[config.mk]
export PLATFORM = ihp-sg13g2
export DESIGN_NAME = pc_sequencer
export DESIGN_NICKNAME = d
export VERILOG_FILES = /design/src/rtl/pc_seq_pkg.sv /design/src/rtl/pc_seq_adel_chk.sv /design/src/rtl/pc_sequencer.sv
export SDC_FILE = /design/constraint.sdc
export NUM_CORES = 1
export LEC_CHECK = 0
export BUFFER_PORTS_ARGS = -buffer_cell sg13g2_buf_2
export CORE_AREA = 22 22 145 161
export DETAILED_ROUTE_END_ITERATION = 6
export DIE_AREA = 0 0 167 183
export GPL_TIMING_DRIVEN = 0
export PLACE_DENSITY = 0.7
export SETUP_SLACK_MARGIN = 0.02
export SLEW_MARGIN = 20
export SYNTH_ARGS = -nofsm -noshare
export SYNTH_HDL_FRONTEND = slang
export SYNTH_SLANG_ARGS = --single-unit
export TNS_END_PERCENT = 5
[constraint.sdc]
create_clock -name clk -period 1.3 [get_ports clk]
set_input_delay 0 -clock clk [delete_from_list [all_inputs] [get_ports clk]]
set_output_delay 0 -clock clk [all_outputs]
set_load 0.005 [all_outputs]
[src/rtl/pc_seq_pkg.sv]
// Shared definitions for the next-PC sequencer: state/source encodings and default vectors.
package pc_seq_pkg;

  typedef enum logic {IDLE = 1'b0, HOLD = 1'b1} state_e;

  typedef enum logic [2:0] {
    SRC_SEQ  = 3'd0,
    SRC_BR   = 3'd1,
    SRC_PEND = 3'd2,
    SRC_EXC  = 3'd3,
    SRC_ERET = 3'd4
  } src_e;

  localparam logic [31:0] PC_RESET_DEF   = 32'h0000_3000;
  localparam logic [31:0] PC_HANDLER_DEF = 32'h0000_4180;
  localparam logic [31:0] IM_BASE_DEF    = 32'h0000_3000;
  localparam logic [31:0] IM_END_DEF     = 32'h0000_6FFF;
  localparam logic [4:0]  EXC_ADEL       = 5'd4;

  function automatic logic [15:0] sat_inc16(input logic [15:0] v);
    return (v == 16'hFFFF) ? v : v + 16'd1;
  endfunction

endpackage

[src/rtl/pc_seq_adel_chk.sv]
// Fetch address error check: misaligned PC or PC outside the instruction memory window.
module pc_adel_chk
  import pc_seq_pkg::*;
#(
  parameter logic [31:0] IM_BASE = IM_BASE_DEF,
  parameter logic [31:0] IM_END  = IM_END_DEF
) (
  input  logic [31:0] pc_i,
  output logic        adel_o
);

  assign adel_o = (pc_i[1:0] != 2'b00) | (pc_i < IM_BASE) | (pc_i > IM_END);

endmodule

[src/rtl/pc_sequencer.sv]
// Next-PC selection for the F-stage PC register; buffers a branch redirect across a stall.
// Optional fetch address error check enabled by defining PC_SEQ_ADEL_EN.
module pc_sequencer
  import pc_seq_pkg::*;
#(
  parameter logic [31:0] RESET_PC   = PC_RESET_DEF,
  parameter logic [31:0] HANDLER_PC = PC_HANDLER_DEF,
  parameter logic [31:0] IM_BASE    = IM_BASE_DEF,
  parameter logic [31:0] IM_END     = IM_END_DEF
) (
  input  logic        clk,
  input  logic        reset,
  input  logic [31:0] pc_i,
  input  logic        stall_i,
  input  logic        br_valid_i,
  input  logic [31:0] br_target_i,
  input  logic        exc_req_i,
  input  logic        eret_req_i,
  input  logic [31:0] epc_i,
  output logic [31:0] npc_o,
  output logic        pc_we_o,
  output logic        flush_o,
  output logic        pend_o,
  output logic [15:0] redir_cnt_o,
  output logic        fetch_adel_o
);

  state_e      state_q, state_d;
  logic [31:0] pend_q, pend_d;
  logic [15:0] cnt_q;
  src_e        src;
  logic        we;

  if (IM_BASE > IM_END) begin : g_bad_range
    $error("pc_sequencer: IM_BASE above IM_END");
  end

  always_comb begin
    state_d = state_q;
    pend_d  = pend_q;
    npc_o   = pc_i + 32'd4;
    we      = ~stall_i;
    flush_o = 1'b0;
    src     = SRC_SEQ;
    if (reset) begin
      npc_o   = RESET_PC;
      we      = 1'b0;
      state_d = IDLE;
    end else if (exc_req_i) begin
      npc_o   = HANDLER_PC;
      we      = 1'b1;
      flush_o = 1'b1;
      src     = SRC_EXC;
      state_d = IDLE;
    end else if (eret_req_i) begin
      npc_o   = epc_i;
      we      = 1'b1;
      flush_o = 1'b1;
      src     = SRC_ERET;
      state_d = IDLE;
    end else if (state_q == HOLD) begin
      // a branch arriving while held replaces the buffered one
      if (stall_i) begin
        we = 1'b0;
        if (br_valid_i) pend_d = br_target_i;
      end else begin
        npc_o   = br_valid_i ? br_target_i : pend_q;
        we      = 1'b1;
        src     = br_valid_i ? SRC_BR : SRC_PEND;
        state_d = IDLE;
      end
    end else if (br_valid_i) begin
      if (stall_i) begin
        we      = 1'b0;
        pend_d  = br_target_i;
        state_d = HOLD;
      end else begin
        npc_o = br_target_i;
        we    = 1'b1;
        src   = SRC_BR;
      end
    end
  end

  always_ff @(posedge clk) begin
    if (reset) begin
      state_q <= IDLE;
      pend_q  <= '0;
      cnt_q   <= '0;
    end else begin
      state_q <= state_d;
      pend_q  <= pend_d;
      if (we && src != SRC_SEQ) cnt_q <= sat_inc16(cnt_q);
    end
  end

  assign pc_we_o     = we;
  assign pend_o      = (state_q == HOLD);
  assign redir_cnt_o = cnt_q;

`ifdef PC_SEQ_ADEL_EN
  logic adel;

  pc_adel_chk #(.IM_BASE(IM_BASE), .IM_END(IM_END)) u_adel (
    .pc_i   (pc_i),
    .adel_o (adel)
  );

  assign fetch_adel_o = adel & ~reset;
`else
  assign fetch_adel_o = 1'b0;
`endif

endmodule
# Word level (Yosys, flattened, before mapping)
# Cells that the tools add are included.
[totals]
register_bits = 49
out_inout_bits = 52
inputBits = 102
elab_cells = 50
[classes]
n_eq_ne = 3
bitwise_logic = 4
n_reduce_logical = 6
addsub = 2
muxes = 32
[ops]
columns = ["operator", "n"]
rows = [
  ["$mux W32", 12],
  ["$add A32 B3 Y32 const B", 1],
  ["$add A16 B1 Y16 const B", 1],
  ["$eq A16 B16 Y1 const B", 1],
  ["$mux W1", 14],
  ["$mux W3", 4],
  ["$reduce_and A5 Y1", 1],
  ["$mux W2", 2],
  ["$ne A2 B2 Y1 const B", 2],
  ["$not A1 Y1", 4],
  ["$reduce_bool A3 Y1", 1],
  ["$reduce_or A3 Y1", 1],
  ["$reduce_and A2 Y1", 1],
  ["$reduce_bool A2 Y1", 1],
  ["$logic_and A1 B1 Y1", 1],
]

# Logic depth before layout (Yosys ltp)
[logic_depth]
ltp_word = 9
ltp_mapped = 8
ltp_nobuf = 5

# Least setup slack after synthesis
# Ideal clock, no wire load.
[synth_timing]
path_type = "register to register"
startpoint = "reg cnt_q[1] (netlist: redir_cnt_o[1])"
endpoint = "reg cnt_q[12] (netlist: redir_cnt_o[12])"
path_buffers = 1
setup_time_ps = 126
path_slack_ps = 190
period_less_slack_ps = 1110
path_stages_with_launch = 7
required_ps = 1174
arrival_time_ps = 983
path_cell_list = "dfrbpq_1 -> and4_1 -> and2_1 -> buf_2 -> nand4_1 -> or3_1 -> a21oi_1"
[synth_between]
elab_chain_len = 3
word_cells_on_any_way = 4
classes_between = "1 x add/sub; 1 x eq/ne; 1 x bitwise; 1 x reduce/logical"
[synth_rtl]
columns = ["element", "line_no", "rtl"]
rows = [
  ["from (decl)", "pc_sequencer.sv:30", "logic [15:0] cnt_q;"],
  ["from (signal assigned)", "pc_sequencer.sv:93", "if (we && src != SRC_SEQ) cnt_q <= sat_inc16(cnt_q);"],
  ["parallel branches: the longest is 3 deep, another holds $add A16 B1 Y16", "-", ""],
]
# Parallel ways; which one is timed is not known.
# A chain may end at the register's enable or synchronous reset.

# Worst setup path after layout
[layout_timing]
startpoint = "reg state_q (netlist: pend_o)"
endpoint = "reg cnt_q[12] (netlist: redir_cnt_o[12])"
[layout_between]
elab_chain_len = 7
word_cells_on_any_way = 11
classes_between = "8 x mux; 3 x reduce/logical"
[layout_rtl]
columns = ["element", "line_no", "rtl"]
rows = [
  ["from (decl)", "pc_sequencer.sv:28", "state_e state_q, state_d;"],
  ["from (signal assigned)", "pc_sequencer.sv:91", "state_q <= state_d;"],
  ["$mux W3", "pc_sequencer.sv:61", "end else if (state_q == HOLD) begin"],
  ["$mux W3", "pc_sequencer.sv:55", "end else if (eret_req_i) begin"],
  ["$mux W3", "pc_sequencer.sv:49", "end else if (exc_req_i) begin"],
  ["$mux W3", "pc_sequencer.sv:45", "if (reset) begin"],
  ["$reduce_bool A3 Y1", "pc_sequencer.sv:93", ""],
  ["$logic_and A1 B1 Y1 (*)", "pc_sequencer.sv:93", ""],
  ["$reduce_and A2 Y1 (no source line) (*)", "-", ""],
]
# Mark *: on every way between the ends. The rest lies on a longest branch, timed or not.

==> flow_metrics.env <==
export IMPL_initial_core_util_pct=44.0
export IMPL_place_hpwl_um=19200
export IMPL_drt_first_pass_iters=4
export IMPL_gr_usage_metal2_pct=25.6
export IMPL_cpMaxStageDelayCell="o21ai_1"
export IMPL_final_util_pct=61.6
export IMPL_cp_startpoint="pend_o"
export IMPL_fin_area_um2=10300
export IMPL_ff2ff_path_depth=7
export IMPL_fanout_violations=0
export IMPL_cts_root_buffer="buf_4"
export IMPL_tap_cell_count=0
export IMPL_min_period_over_period_pct=101
export IMPL_clk_pin_slew_ps=50
export IMPL_fp_dieW_um=167
export IMPL_htreeDepth=3
export IMPL_tightest_slew_ps=402
export IMPL_viasPerCell=5.81
export IMPL_fill_cells=958
export IMPL_timing_rr_end="redir_cnt_o[12]"
export IMPL_synth_top_area_share_pct=32.7
export IMPL_gp_congestion=0.612
export IMPL_wl_per_cell_um=27.0
export IMPL_critical_path_depth=7
export IMPL_seq_area_frac_synth_pct=32.7
export IMPL_n_antenna_cell=0
export IMPL_cts_buffers=9
export IMPL_path_delay_family="compound AO/OA/AOI/OAI gates"
export IMPL_syn_area_um2=7350
export IMPL_ant_nets=0
export IMPL_p_leak_uw=0.454
export IMPL_drive_above_1_share_pct=24.5
export IMPL_row_count=36
export IMPL_clk_latency_ps=230
export IMPL_coreArea_um2=16700
export IMPL_drc_errors=0
export IMPL_synth_seq_cells=49
export IMPL_use_metal3_pct=15.9
export IMPL_crit_arrival_ps=1420
export IMPL_dp_cells=802
export IMPL_io_pins=154
export IMPL_ys_types=35
export IMPL_fp_dieH_um=183
export IMPL_portBuffers=148
export IMPL_dp_slack_ps=-325
export IMPL_grt_pass1_vias=4991
export IMPL_crit_path_max_incr_delay_ps=330
export IMPL_slew_headroom_pct=84.0
export IMPL_overflow=0
export IMPL_place_area_um2=9320
export IMPL_grt_first_pass_wirelength_um=34900
export IMPL_drt_initial_drc_count=302
export IMPL_grt_busiest_layer="Metal2"
export IMPL_grt_setup_unrepaired="yes"
export IMPL_crit_chain="buf_1, nor2_2, o21ai_1, nand4_1, buf_4, or3_1, a21oi_1"
export IMPL_clk_path_buf_depth=2
export IMPL_num_vias=5007
export IMPL_syn_inst=568
export IMPL_final_cells=862
export IMPL_r2r_start="pend_o"
export IMPL_synth_area_per_cell_um2=12.9
export IMPL_multiInputGateArea_um2=4400
export IMPL_reg2reg_slack_ps=-20
export IMPL_syn_to_final_growth_pct=40.1
export IMPL_fin_setup_tns_ps=-34.3
export IMPL_cts_sinks=49
export IMPL_finalSetupViolations=3
export IMPL_min_period_ps=1320
export IMPL_slew_viol_final=0
export IMPL_ir_drop_v=0.0114
export IMPL_die_area_um2=30600
export IMPL_ys_flop_type="dfrbpq_1"
export IMPL_p_per_area_nw_per_um2=325
export IMPL_final_seq_area_um2=2400
export IMPL_gr_usage_all_layers_pct=10.1
export IMPL_max_cap_viol_count=0
export IMPL_worstHoldPathType="in -> reg"
export IMPL_yosys_warnings=1
export IMPL_grtUsagemetal4_pct=0.104
export IMPL_synthTopCellsByArea="dfrbpq_1 (33%), nand2_1 (12%), o21ai_1 (8.8%)"
export IMPL_grt_max_degree=9
export IMPL_critPathMaxFanout=5
export IMPL_clock_skew_ps=4.97
export IMPL_worstPathRequired_ps=1410
export IMPL_antenna_found_initial=0
export IMPL_criticalPathCategory="reg -> reg"
export IMPL_crit_buf_inv=2
export IMPL_final_net_count=959
export IMPL_status="finished, violations left"
export IMPL_wl_um=23300
export IMPL_hold_viol=0
export IMPL_max_freq_ghz=0.759
export IMPL_end_kind="flop"
export IMPL_cts_tree="built"
export IMPL_setup_ws_ps=-16.9
export IMPL_failed_checks="negative setup slack"
export IMPL_start_kind="flop"
export IMPL_cp_endpoint="redir_cnt_o[12]"
export IMPL_yosysTopAreaCell="dfrbpq_1"
-- final cells by class --
cell class              instances  share of cell area, %
plain buffers                  49                   4.60
clock buffers                   9                   1.27
clock inverters                 7                  0.370
inverters                      15                  0.793
multi-input cells             451                   42.7
flip-flops and latches         49                   23.3
tie cells                      50                   3.52
repair buffers                232                   23.4
-- per-layer routing --
metal	routed length (µm)	vias to the layer above
Metal1	-	2554
Metal2	12100	2262
Metal3	10200	185
Metal4	953	6
Metal5	21	-
-- state kept, by name, summed over array words and instances (netlist names) --
register	count
pend_q	32
pend_o	1
redir_cnt_o	16
-- worst register-to-register path, stage delays in order (launching register included) --
cell and delay, ps:
dfrbpq_2 210, buf_1 90, nor2_2 40, o21ai_1 330, nand4_1 180, buf_4 130, or3_1 130, a21oi_1 80
-- through the flow --
stage | hold WS [ps] | power [µW]
after floorplan | 78.0 | 2360
after global placement | 179 | 2610
after detailed placement | 182 | 2640
after CTS | 83.5 | 3350
after global routing | 73.7 | 3480
final | 97.2 | 3350
-- what timing repair did --
item                       in CTS  in global routing
hold endpoints to repair       33                  0
gates resized for setup        35                 10
setup endpoints to repair      39                 42
setup buffers                   8                  5
cloned                          0                  0
pin swaps                       8                 11
hold buffers                   33                  0
-- kinds of logic after synthesis --
family                    after synthesis  share of synthesized area (%)
AOI/OAI and AO/OA                     166                           22.3
xor gates and xnor gates               30                           5.92
buffers and inverters                  66                           7.70
DFF                                    49                           32.7
muxes                                   4                          0.987
other                                   2                          0.197
and+or+nand+nor                       251                           30.2
-- synth_stat cells, types with 4 or more instances --
cell and count:
dfrbpq_1 49, a21o_1 10, nor2_2 4, xnor2_1 10
mux2_1 4, nor3_1 7, a221oi_1 8, o21ai_1 71
inv_1 15, a22oi_1 27, xor2_1 20, nor2_1 20
buf_8 5, and2_1 9, or2_1 6, a21oi_1 49
nor2b_1 16, and4_1 9, nand3_1 16, nand4_1 21
nand2_1 122, buf_2 6, buf_1 37
-- cell usage in the layout (no fill, tap or decap), types with 11 or more instances in the layout --
cell type,n
nand2_1,118
inv_1,22
nand4_1,21
xor2_1,20
tiehi,49
nor2b_1,16
a21oi_1,48
buf_2,162
nor2_1,19
dlygate4sd3_1,33
nand3_1,16
buf_1,65
o21ai_1,71
a22oi_1,27
buf_4,19
buf_8,11
dfrbpq_1,48
-- report_power, final --
group / total (µW) / internal [µW] / switching [µW]
sequential: 2080 / 2070 / 14.6
combinational: 632 / 306 / 326
clock: 635 / 272 / 362
-- worst min path at each step --
stage	startpoint	to	slack, ps	cells after the start
5_1_grt	stall_i	pend_o	70	3
6_report	stall_i	pend_o	100	3
3_5_place_dp	br_target_i[11]	pend_q[11]	180	3
2_1_floorplan	epc_i[30]	npc_o[30]	80	2
3_3_place_gp	br_target_i[5]	pend_q[5]	180	3
4_1_cts	stall_i	pend_o	80	3
No activity file was read; power rests on OpenSTA's default activity.
